## src/rtl/fetch_stage.sv

```systemverilog
// rtl/fetch_stage.sv - instruction fetch stage: PC register, single-outstanding imem request, IF/ID payload (optional FETCH_MISALIGN_TRAP_EN)
module fetch_stage #(
    parameter logic [31:0] RESET_PC = 32'h0000_0000
) (
    input  logic        clk,
    input  logic        rst_n,
    input  logic [31:0] new_pc_i,
    input  logic        redirect_i,
    output logic [31:0] cur_pc_o,
    output logic        imem_req_valid,
    input  logic        imem_req_ready,
    output logic [31:0] imem_req_addr,
    input  logic        imem_resp_valid,
    input  logic [31:0] imem_resp_data,
    output logic        if_valid,
    input  logic        if_ready,
    output logic [31:0] if_pc,
    output logic [31:0] if_instr,
    output logic        fetch_fault_o
);

    typedef enum logic [2:0] {
        IDLE = 3'd0,
        REQ  = 3'd1,
        WAIT = 3'd2,
        HOLD = 3'd3
`ifdef FETCH_MISALIGN_TRAP_EN
        , FAULT = 3'd4
`endif
    } state_t;

    state_t      state;
    state_t      nxt_state;
    logic [31:0] pc;
    logic [31:0] nxt_pc;
    logic        drop;
    logic        nxt_drop;
    logic        load_payload;

    always_comb begin
        nxt_state    = state;
        nxt_pc       = pc;
        nxt_drop     = drop;
        load_payload = 1'b0;
        case (state)
            IDLE: begin
                nxt_state = REQ;
                if (redirect_i) nxt_pc = new_pc_i;
            end
            REQ: begin
                if (redirect_i) begin
                    nxt_pc = new_pc_i;
                    // an accepted request for the old PC must have its response thrown away
                    if (imem_req_ready) begin
                        nxt_drop  = 1'b1;
                        nxt_state = WAIT;
                    end
                end else if (imem_req_ready) begin
                    nxt_state = WAIT;
                end
            end
            WAIT: begin
                if (imem_resp_valid) begin
                    nxt_state = REQ;
                    nxt_drop  = 1'b0;
                    if (redirect_i) begin
                        nxt_pc = new_pc_i;
                    end else if (!drop) begin
                        load_payload = 1'b1;
                        nxt_state    = HOLD;
                    end
                end else if (redirect_i) begin
                    nxt_pc   = new_pc_i;
                    nxt_drop = 1'b1;
                end
            end
            HOLD: begin
                if (redirect_i || if_ready) begin
                    nxt_pc    = new_pc_i;
                    nxt_state = REQ;
                end
            end
`ifdef FETCH_MISALIGN_TRAP_EN
            FAULT: begin
                if (redirect_i) begin
                    nxt_pc    = new_pc_i;
                    nxt_state = REQ;
                end
            end
`endif
            default: nxt_state = IDLE;
        endcase
`ifdef FETCH_MISALIGN_TRAP_EN
        // a misaligned PC never reaches memory
        if (nxt_state == REQ && nxt_pc[1:0] != 2'b00) nxt_state = FAULT;
`endif
    end

    always_ff @(posedge clk or negedge rst_n) begin
        if (!rst_n) begin
            state    <= IDLE;
            pc       <= RESET_PC;
            drop     <= 1'b0;
            if_pc    <= 32'h0;
            if_instr <= 32'h0;
        end else begin
            state <= nxt_state;
            pc    <= nxt_pc;
            drop  <= nxt_drop;
            if (load_payload) begin
                if_pc    <= pc;
                if_instr <= imem_resp_data;
            end
`ifdef FETCH_MISALIGN_TRAP_EN
            else if (nxt_state == FAULT) begin
                if_pc <= nxt_pc;
            end
`endif
        end
    end

    assign cur_pc_o       = pc;
    assign imem_req_valid = (state == REQ);
    assign if_valid       = (state == HOLD);
`ifdef FETCH_MISALIGN_TRAP_EN
    assign imem_req_addr  = pc;
    assign fetch_fault_o  = (state == FAULT);
`else
    assign imem_req_addr  = {pc[31:2], 2'b00};
    assign fetch_fault_o  = 1'b0;
`endif

endmodule
```

## config.mk

```make
export PLATFORM = ihp-sg13g2
export DESIGN_NAME = fetch_stage
export DESIGN_NICKNAME = d
export VERILOG_FILES = /design/src/rtl/fetch_stage.sv
export SDC_FILE = /design/constraint.sdc
export NUM_CORES = 1
export LEC_CHECK = 0
export ABC_AREA = 1
export ABC_CLOCK_PERIOD_IN_PS = 1060
export BUFFER_PORTS_ARGS = -buffer_cell sg13g2_buf_4
export CORE_AREA = 18 18 145 148
export DETAILED_ROUTE_END_ITERATION = 16
export DIE_AREA = 0 0 163 166
export MAX_ROUTING_LAYER = Metal4
export PLACE_DENSITY = 0.81
export SLEW_MARGIN = 20
export SYNTH_ARGS = -nofsm -noshare
export SYNTH_HDL_FRONTEND = slang
export SYNTH_SLANG_ARGS = --single-unit
```

## constraint.sdc

```tcl
create_clock -name clk -period 1.06 [get_ports clk]
set_input_delay 0.212 -clock clk [delete_from_list [all_inputs] [get_ports clk]]
set_output_delay 0.212 -clock clk [all_outputs]
set_load 0.02 [all_outputs]
```

==> results of run 1 <==
## layout by cell type, fill, tap and decap left out
cell type    n
a21o_1       1
a21oi_1      1
a22oi_1      1
buf_1       32
buf_2       12
buf_4      214
buf_8       24
dfrbpq_1    97
dfrbpq_2     2
inv_1       82
inv_2        3
nand2_1    102
nand2_2      3
nand2b_1     1
nand3_1      2
nor2_2       2
nor3_1       2
o21ai_1     97
tielo        3
## metrics by stage
stage	setup WS, ns	cells	cell area [sq um]	setup TNS [ns]	hold slack (ns)
floorplan	0.148	440	7590	0	0.263
global placement	0.0306	644	10600	0	0.276
detailed placement	-0.0514	644	10600	-0.863	0.280
CTS	0.00545	677	11100	0	0.0234
global route	-0.0312	681	11100	-0.215	0.0123
finish	0.0144	681	11100	0	0.0415
## worst min-delay path by stage
stage                            start           end  depth (start not counted)
after floorplan                   drop          drop                          2
after global placement            drop          drop                          2
after detailed placement          drop          drop                          2
after CTS                 new_pc_i[19]  cur_pc_o[19]                          3
after global routing       new_pc_i[7]   cur_pc_o[7]                          3
final                      new_pc_i[7]   cur_pc_o[7]                          3
## cells in the mapped netlist
cell / count
a21o_1: 1
a21oi_1: 1
a22oi_1: 1
buf_1: 33
buf_2: 3
buf_4: 13
buf_8: 5
dfrbpq_1: 99
inv_1: 70
inv_2: 2
nand2_1: 104
nand2_2: 1
nand2b_1: 1
nand3_1: 2
nor2_2: 2
nor3_1: 2
o21ai_1: 97
tielo: 1
## routing by layer
layer | routed length, um | vias to the layer above
Metal5 | 0 | -
Metal4 | 750 | 0
Metal3 | 6650 | 77
Metal2 | 10800 | 1690
Metal1 | - | 1887
## state kept, by name, summed over array words and instances (netlist names)
| signal | flops |
|---|---|
| cur_pc_o | 32 |
| if_instr | 32 |
| if_pc | 32 |
| state | 2 |
| drop | 1 |
## power breakdown
group          internal [mW]  total (mW)  switching (mW)
combinational           2.11        4.32            2.21
sequential              6.88        7.45           0.573
clock                   1.17        2.10           0.923
total                   10.2        13.9            3.70
## area by class of cell
| class | instances | area [sq um] | area share, % |
|---|---|---|---|
| flip-flops and latches | 99 | 4850 | 43.7 |
| repair buffers | 265 | 3620 | 32.6 |
| multi-input cells | 212 | 1750 | 15.8 |
| inverters | 72 | 397 | 3.58 |
| clock buffers | 17 | 392 | 3.53 |
| clock inverters | 13 | 70.8 | 0.637 |
| tie cells | 3 | 21.8 | 0.196 |
## what timing repair did
item                                    in CTS  in global routing
hold buffers                                 0                  0
endpoints found under the setup margin       2                 67
resized for setup                            3                  7
pin swaps                                    3                  6
setup buffers                                3                  4
## tightest hold or removal path, delay by kind of cell
| family | cells | cell delay (ns) |
|---|---|---|
| compound gates | 1 | 0.04 |
| simple gates | 1 | 0.04 |
| buf+inv | 1 | 0.06 |
## cell families (layout without fill, tap and decap cells)
kind of cell / Yosys count / count (layout)
buffers and inverters: 126 / 367
AND/OR/NAND/NOR: 112 / 112
AO/OA/AOI/OAI: 100 / 100
flip-flops: 99 / 99
other: 1 / 3
==> results.sh, run 1 <==
export IMPL_fp_row_count=34
export IMPL_p_leak_nw=425
export IMPL_max_stage_delay_ns=0.20
export IMPL_r2r_slack_ns=0.01
export IMPL_worstPathCellList="inv_2 -> nor2_2 -> inv_2 -> nor2_2 -> nand2_2 -> buf_4 -> buf_8 -> buf_4 -> o21ai_1"
export IMPL_clk_latency_ns=0.33
export IMPL_grt_use_metal2_pct=25.2
export IMPL_synthSimpleGateAreaFrac_pct=11.0
export IMPL_num_io_pins=201
export IMPL_area_delta_synth_final_pct=46.7
export IMPL_top_usage_layer="Metal2"
export IMPL_cp_max_fo=8
export IMPL_cts_htree_levels=4
export IMPL_drcViolationCount=0
export IMPL_grt_start_max_net_pins=17
export IMPL_avgSynthCellArea_sq_um=17.3
export IMPL_antenna_cells=0
export IMPL_finalHoldViolCount=0
export IMPL_dieArea_sq_um=27100
export IMPL_cts_sinks=99
export IMPL_cap_violations=0
export IMPL_clockRootBuffer="buf_4"
export IMPL_synth_compound_area_share_pct=12.1
export IMPL_synth_comb_area_leader="buffers and inverters"
export IMPL_hold_path_class="primary input to register"
export IMPL_worstRegToRegCells=9
export IMPL_outcome="finished with violations"
export IMPL_nNetsFinal=740
export IMPL_drtPass1Iterations=4
export IMPL_ys_top_cells_by_area="dfrbpq_1 64%, o21ai_1 12%, nand2_1 10%, inv_1 5.0%, buf_1 3.2%"
export IMPL_fmax_mhz=956
export IMPL_r2r_start="state[1]"
export IMPL_grtUsagemetal3_pct=12.1
export IMPL_ant_nets=0
export IMPL_vias=3654
export IMPL_synth_top_area_share_pct=64.1
export IMPL_failed_checks="fanout limit"
export IMPL_routed_via_density=5.37
export IMPL_track_usage_pct=12.6
export IMPL_power_mw=13.9
export IMPL_worstSetupPathType="register to register"
export IMPL_layout_drive_gt1_share_pct=38.2
export IMPL_cts_tree="done"
export IMPL_synth_distinct_cells=18
export IMPL_fanout_violations=1
export IMPL_fill_cells=775
export IMPL_worst_slew_pin_slew_ns=0.233
export IMPL_cp_end_kind="register"
export IMPL_clock_skew_ns=0.00462
export IMPL_grt_overflow=0
export IMPL_grt_antenna_before_repair=0
export IMPL_yosysTopAreaCell="dfrbpq_1"
export IMPL_critPathTopFamily="buffers and inverters"
export IMPL_grt_pass1_wl_um=27800
export IMPL_initial_core_util_pct=46.5
export IMPL_setup_worst_path_start_class="register"
export IMPL_finalCritPeriodShare_pct=98.6
export IMPL_coreArea_sq_um=16300
export IMPL_power_density_nw_per_um2=1250
export IMPL_period_needed_ns=1.05
export IMPL_tap_cells=0
export IMPL_cp_arrival_ns=1.23
export IMPL_netlist_area_sq_um=7570
export IMPL_utilization_pct=68.2
export IMPL_slew_headroom_pct=90.7
export IMPL_rsz0062_at_grt="yes"
export IMPL_synthMuxAreaShare_pct=0
export IMPL_critPathBufInv=5
export IMPL_crit_required_ns=1.25
export IMPL_slowest_stage="dfrbpq_2"
export IMPL_die_height_um=166
export IMPL_drt_iter0_markers=151
export IMPL_path_depth=9
export IMPL_seq_area_frac_synth_pct=64.1
export IMPL_grt_pass1_vias=3805
export IMPL_die_w_um=163
export IMPL_use_metal4_pct=0.604
export IMPL_wl_um=18200
export IMPL_port_buffer_count=197
export IMPL_clk_transition_reported_paths_ns=0.04
export IMPL_wire_per_inst_um=26.8
export IMPL_irDropWorstVdd_v=0.0407
export IMPL_cp_endpoint="if_pc[19]"
export IMPL_setup_violations=0
export IMPL_gp_congestion=0.695
export IMPL_dp_hpwl_um=15100
export IMPL_synth_cells=438
export IMPL_cts_made_buffers=17
export IMPL_synth_xor_area_share_pct=0
export IMPL_clock_path_buffers=2
export IMPL_synth_warnings=1
export IMPL_finalMaxSlewViolations=0
export IMPL_worstSetupStartpoint="state[1]"
export IMPL_r2r_end="if_pc[19]"
export IMPL_ys_ff_latch=99
Note: power is estimated with default switching activity, not from simulation.
==> inputs of run 2 (changes only) <==
BUFFER_PORTS_ARGS = unset   (was -buffer_cell sg13g2_buf_4)
CORE_AREA = 18 18 137 140   (was 18 18 145 148)
CTS_CLUSTER_SIZE = 6   (was unset)
DIE_AREA = 0 0 155 158   (was 0 0 163 166)
DONT_BUFFER_PORTS = 1   (was unset)
PLACE_DENSITY = 0.74   (was 0.81)
==> results.sh, run 2 (synthesis gave the netlist of run 1 again) <==
export IMPL_outcome="finished with violations"
export IMPL_failed_checks="hold timing, fanout limit"
export IMPL_port_buffer_count=0
export IMPL_coreArea_sq_um=14300
export IMPL_layout_drive_gt1_share_pct=10.7
export IMPL_layout_commonest_cell="nand2_1"
export IMPL_num_io_pins=201
export IMPL_p_switching_mw=3.27
export IMPL_finalSetupTns_ns=0
export IMPL_holdWs_ns=-0.00673
export IMPL_drtPass1Iterations=4
export IMPL_die_height_um=158
export IMPL_area_delta_synth_final_pct=22.4
export IMPL_pre_cts_ws_ns=-0.0116
export IMPL_setup_violations=0
export IMPL_cts_sinks=99
export IMPL_combinationalPowerShare_pct=12.2
export IMPL_cts_made_buffers=17
export IMPL_irDropWorstVdd_v=0.0105
export IMPL_period_needed_ns=1.04
export IMPL_cp_arrival_ns=1.24
export IMPL_fmax_mhz=957
export IMPL_clockRootBuffer="buf_4"
export IMPL_drt_iter0_markers=133
export IMPL_clk_transition_reported_paths_ns=0.04
export IMPL_slowest_stage="dfrbpq_2"
export IMPL_r2r_start="state[1]"
export IMPL_design_area_sq_um=9270
export IMPL_worstSetupPathType="register to register"
export IMPL_worstPathCellList="inv_2 -> nor2_2 -> inv_2 -> nor2_2 -> nand2_2 -> buf_8 -> buf_16 -> buf_16 -> o21ai_1"
export IMPL_cts_tree="done"
export IMPL_nNetsFinal=584
export IMPL_grt_pass1_wl_um=22800
export IMPL_clock_skew_ns=0.00495
export IMPL_routed_via_density=5.87
export IMPL_initial_core_util_pct=52.8
export IMPL_power_density_nw_per_um2=1300
export IMPL_p_int_mw=8.76
export IMPL_route_metal4_wl_um=464
export IMPL_worstSetupStartpoint="state[1]"
export IMPL_grt_start_max_net_pins=96
export IMPL_finalMaxSlewViolations=0
export IMPL_track_usage_pct=11.8
export IMPL_dieArea_sq_um=24500
export IMPL_cap_violations=0
export IMPL_layout_common_cells="104 x nand2_1, 97 x o21ai_1, 97 x dfrbpq_1, 82 x inv_1, 68 x dlygate4sd3_1"
export IMPL_finalHoldViolCount=13
export IMPL_fin_ws_ns=0.0153
export IMPL_antenna_cells=0
export IMPL_hold_path_class="primary input to async pin"
export IMPL_clock_path_buffers=2
export IMPL_finalCritPeriodShare_pct=98.6
export IMPL_crit_required_ns=1.26
export IMPL_vias=3081
export IMPL_grt_antenna_before_repair=0
export IMPL_r2r_slack_ns=0.02
export IMPL_slew_headroom_pct=90.9
export IMPL_cp_max_fo=8
export IMPL_dp_hpwl_um=10800
export IMPL_tap_cells=0
export IMPL_gp_congestion=0.671
export IMPL_wire_per_inst_um=29.4
export IMPL_fanout_violations=1
export IMPL_critPathTopFamily="buffers and inverters"
export IMPL_cp_end_kind="register"
export IMPL_worstRegToRegCells=9
export IMPL_critPathBufInv=5
export IMPL_rsz0062_at_grt="yes"
export IMPL_p_leak_nw=397
export IMPL_cts_htree_levels=4
export IMPL_r2r_end="if_instr[31]"
export IMPL_setup_worst_path_start_class="register"
export IMPL_worst_slew_pin_slew_ns=0.229
export IMPL_die_w_um=155
export IMPL_wl_um=15400
export IMPL_fp_row_count=32
export IMPL_clkPwrFrac_pct=17.3
export IMPL_ant_nets=0
export IMPL_metal3_length_um=5970
export IMPL_wl_metal2_um=8990
export IMPL_drcViolationCount=0
export IMPL_utilization_pct=64.6
export IMPL_p_sw_share_pct=27.2
export IMPL_grt_overflow=0
export IMPL_power_mw=12.0
export IMPL_pwr_share_seq_pct=70.5
export IMPL_max_stage_delay_ns=0.20
export IMPL_placed_cell_area_sq_um=7400
export IMPL_clk_latency_ns=0.33
export IMPL_grt_pass1_vias=3148
## run 2: metrics by stage
step | hold slack [ns] | instances
final | -0.00673 | 525
after global routing | 0.00439 | 525
after CTS | 0.0000935 | 520
after detailed placement | 0.286 | 423
after global placement | 0.278 | 423
after floorplan | 0.263 | 440
## run 2: power groups by stage
| stage | clock (mW) | combinational (mW) | sequential (mW) |
|---|---|---|---|
| floorplan | 0 | 1.18 | 8.04 |
| global placement | 0 | 1.12 | 8.54 |
| detailed placement | 0 | 1.21 | 8.56 |
| CTS | 2.14 | 1.36 | 8.52 |
| global route | 2.27 | 1.67 | 8.63 |
| finish | 2.08 | 1.47 | 8.48 |
## run 2: routing by layer
layer / up-vias / global-route usage [%] / part of all wire, %
Metal4: 0 / 0.443 / 3.0
Metal5: - / - / 0
Metal3: 61 / 11.8 / 39
Metal1: 1563 / - / -
Metal2: 1457 / 23.3 / 58
## run 2: how the worst max path moves through the flow
stage                              end  slack (ns)  cells after the start
after global routing      if_instr[21]       -0.06                      8
final                     if_instr[31]        0.02                      9
after floorplan           cur_pc_o[23]        0.15                      7
after detailed placement  if_instr[17]       -0.01                      8
after global placement    cur_pc_o[31]        0.09                      7
after CTS                 if_instr[10]       0.004                      8
## run 2: repair_timing
item,CTS,global route
setup endpoints to repair,5,72
setup buffers,2,4
pin swaps,3,10
resized for setup,3,40
hold buffers,65,3
cloned,0,0
endpoints found under the hold margin,65,3
## run 2: layout make-up
class | instances | area [sq um]
multi-input combinational | 212 | 1750
fill | 661 | 5070
sequential | 99 | 4850
inverter | 72 | 397
clock inverter | 13 | 70.8
clock buffer | 17 | 392
tie | 3 | 21.8
timing repair buffer | 109 | 1790
==> inputs of run 3 (changes only) <==
CELL_PAD_IN_SITES_DETAIL_PLACEMENT = 0   (was unset)
CELL_PAD_IN_SITES_GLOBAL_PLACEMENT = 1   (was unset)
CORE_AREA = 24 24 154 157   (was 18 18 137 140)
DIE_AREA = 0 0 178 181   (was 0 0 155 158)
GPL_TIMING_DRIVEN = 1   (was unset)
PLACE_DENSITY = 0.8   (was 0.74)
==> results.sh, run 3 (synthesis gave the netlist of run 1 again) <==
export IMPL_outcome="finished with violations"
export IMPL_failed_checks="hold timing, fanout limit, setup timing"
export IMPL_cap_violations=0
export IMPL_dieArea_sq_um=32200
export IMPL_final_cells=526
export IMPL_cts_sinks=99
export IMPL_slew_headroom_pct=91.0
export IMPL_grt_pass1_vias=3130
export IMPL_cts_tree="done"
export IMPL_rsz0062_at_grt="yes"
export IMPL_clockRootBuffer="buf_4"
export IMPL_fmax_mhz=930
export IMPL_r2r_slack_ns=-0.02
export IMPL_hold_path_class="primary input to async pin"
export IMPL_layout_common_cells="101 x nand2_1, 97 x o21ai_1, 97 x dfrbpq_1, 81 x inv_1, 66 x dlygate4sd3_1"
export IMPL_cp_end_kind="register"
export IMPL_grt_start_max_net_pins=100
export IMPL_setup_violations=2
export IMPL_routed_via_density=5.92
export IMPL_fill_cells=870
export IMPL_antenna_cells=0
export IMPL_worstRegToRegCells=9
export IMPL_finalCritPeriodShare_pct=101
export IMPL_clk_latency_ns=0.33
export IMPL_grt_overflow=0
export IMPL_cp_max_fo=8
export IMPL_crit_required_ns=1.25
export IMPL_design_area_sq_um=9310
export IMPL_drt_iter0_markers=155
export IMPL_port_buffer_count=0
export IMPL_clock_skew_ns=0.00526
export IMPL_cp_endpoint="if_instr[9]"
export IMPL_fin_ws_ns=-0.0152
export IMPL_coreArea_sq_um=16700
export IMPL_layout_drive_gt1_share_pct=11.8
export IMPL_tap_cells=0
export IMPL_worstSetupStartpoint="state[1]"
export IMPL_p_leak_nw=535
export IMPL_grt_antenna_before_repair=0
export IMPL_initial_core_util_pct=45.5
export IMPL_worst_slew_pin_slew_ns=0.227
export IMPL_nNetsFinal=585
export IMPL_gp_congestion=0.689
export IMPL_vias=3115
export IMPL_power_density_nw_per_um2=1310
export IMPL_grt_pass1_wl_um=24700
export IMPL_finalMaxSlewViolations=0
export IMPL_wl_um=17100
export IMPL_setup_worst_path_start_class="register"
export IMPL_placed_cell_area_sq_um=7420
export IMPL_ant_nets=0
export IMPL_fp_row_count=34
export IMPL_drcViolationCount=0
export IMPL_layout_commonest_cell="nand2_1"
export IMPL_cts_htree_levels=4
export IMPL_die_height_um=181
export IMPL_clock_path_buffers=2
export IMPL_wire_per_inst_um=32.4
export IMPL_cts_made_buffers=17
export IMPL_dp_cells=424
export IMPL_num_io_pins=201
export IMPL_dp_hpwl_um=12300
export IMPL_cp_arrival_ns=1.27
export IMPL_r2r_start="state[1]"
export IMPL_clk_transition_reported_paths_ns=0.04
export IMPL_drtPass1Iterations=4
export IMPL_holdWs_ns=-0.00735
export IMPL_worstSetupPathType="register to register"
export IMPL_irDropWorstVdd_v=0.0123
export IMPL_period_needed_ns=1.08
export IMPL_die_w_um=178
export IMPL_r2r_end="if_instr[9]"
export IMPL_track_usage_pct=9.71
export IMPL_area_delta_synth_final_pct=23.0
export IMPL_fanout_violations=1
export IMPL_finalHoldViolCount=7
[run 3: cell type report]
| type | count | area, sq um | share of cell area (%) |
|---|---|---|---|
| inverter | 72 | 399 | 4.29 |
| timing repair buffer | 110 | 1820 | 19.5 |
| multi-input combinational | 212 | 1760 | 18.9 |
| sequential | 99 | 4850 | 52.1 |
| clock inverter | 13 | 70.8 | 0.760 |
| clock buffer | 17 | 392 | 4.21 |
| tie | 3 | 21.8 | 0.234 |
[run 3: worst max-delay path, stage by stage (launching register included)]
cell and delay [ns]:
dfrbpq_2 0.19, inv_2 0.03, nor2_2 0.09, inv_2 0.05, nor2_2 0.07, nand2_2 0.11, buf_2 0.14, buf_8 0.09
buf_8 0.08, o21ai_1 0.11
[run 3: per-layer routing]
metal   routed length, um  global-route usage, %  vias to the layer above
Metal1                  -                      -                     1574
Metal2               9850                   18.4                     1473
Metal3               6890                   10.3                       68
Metal4                323                  0.288                        0
Metal5                  0                      -                        -
[run 3: power by group]
| group | total [mW] | switching [mW] | internal [mW] |
|---|---|---|---|
| clock network | 2.11 | 0.931 | 1.17 |
| logic | 1.55 | 0.792 | 0.754 |
| registers | 8.52 | 1.62 | 6.89 |
| total | 12.2 | 3.35 | 8.82 |
[run 3: through the flow]
stage	setup WS, ns	setup TNS, ns	util [%]	power (mW)	hold slack, ns
detailed placement	-0.119	-1.02	44.5	9.82	0.289
floorplan	0.148	0	-	9.22	0.263
CTS	-0.0147	-0.0298	54.1	12.1	0.00316
global placement	0.0598	0	44.5	9.73	0.279
global route	-0.0631	-0.753	55.9	12.7	0.00516
finish	-0.0152	-0.0168	55.9	12.2	-0.00735
[run 3: worst min-delay path by stage]
stage,from,to,slack (ns)
final,rst_n,if_pc[17],-0.007
after global placement,drop,drop,0.28
after detailed placement,drop,drop,0.29
after global routing,rst_n,if_pc[17],0.005
after floorplan,drop,drop,0.26
after CTS,rst_n,if_pc[17],0.003
[run 3: what timing repair did]
action,in CTS,in global routing
endpoints found under the setup margin,25,77
hold buffers,66,0
gates resized for setup,8,43
setup buffers,2,6
pin swaps,2,11
endpoints found under the hold margin,66,0
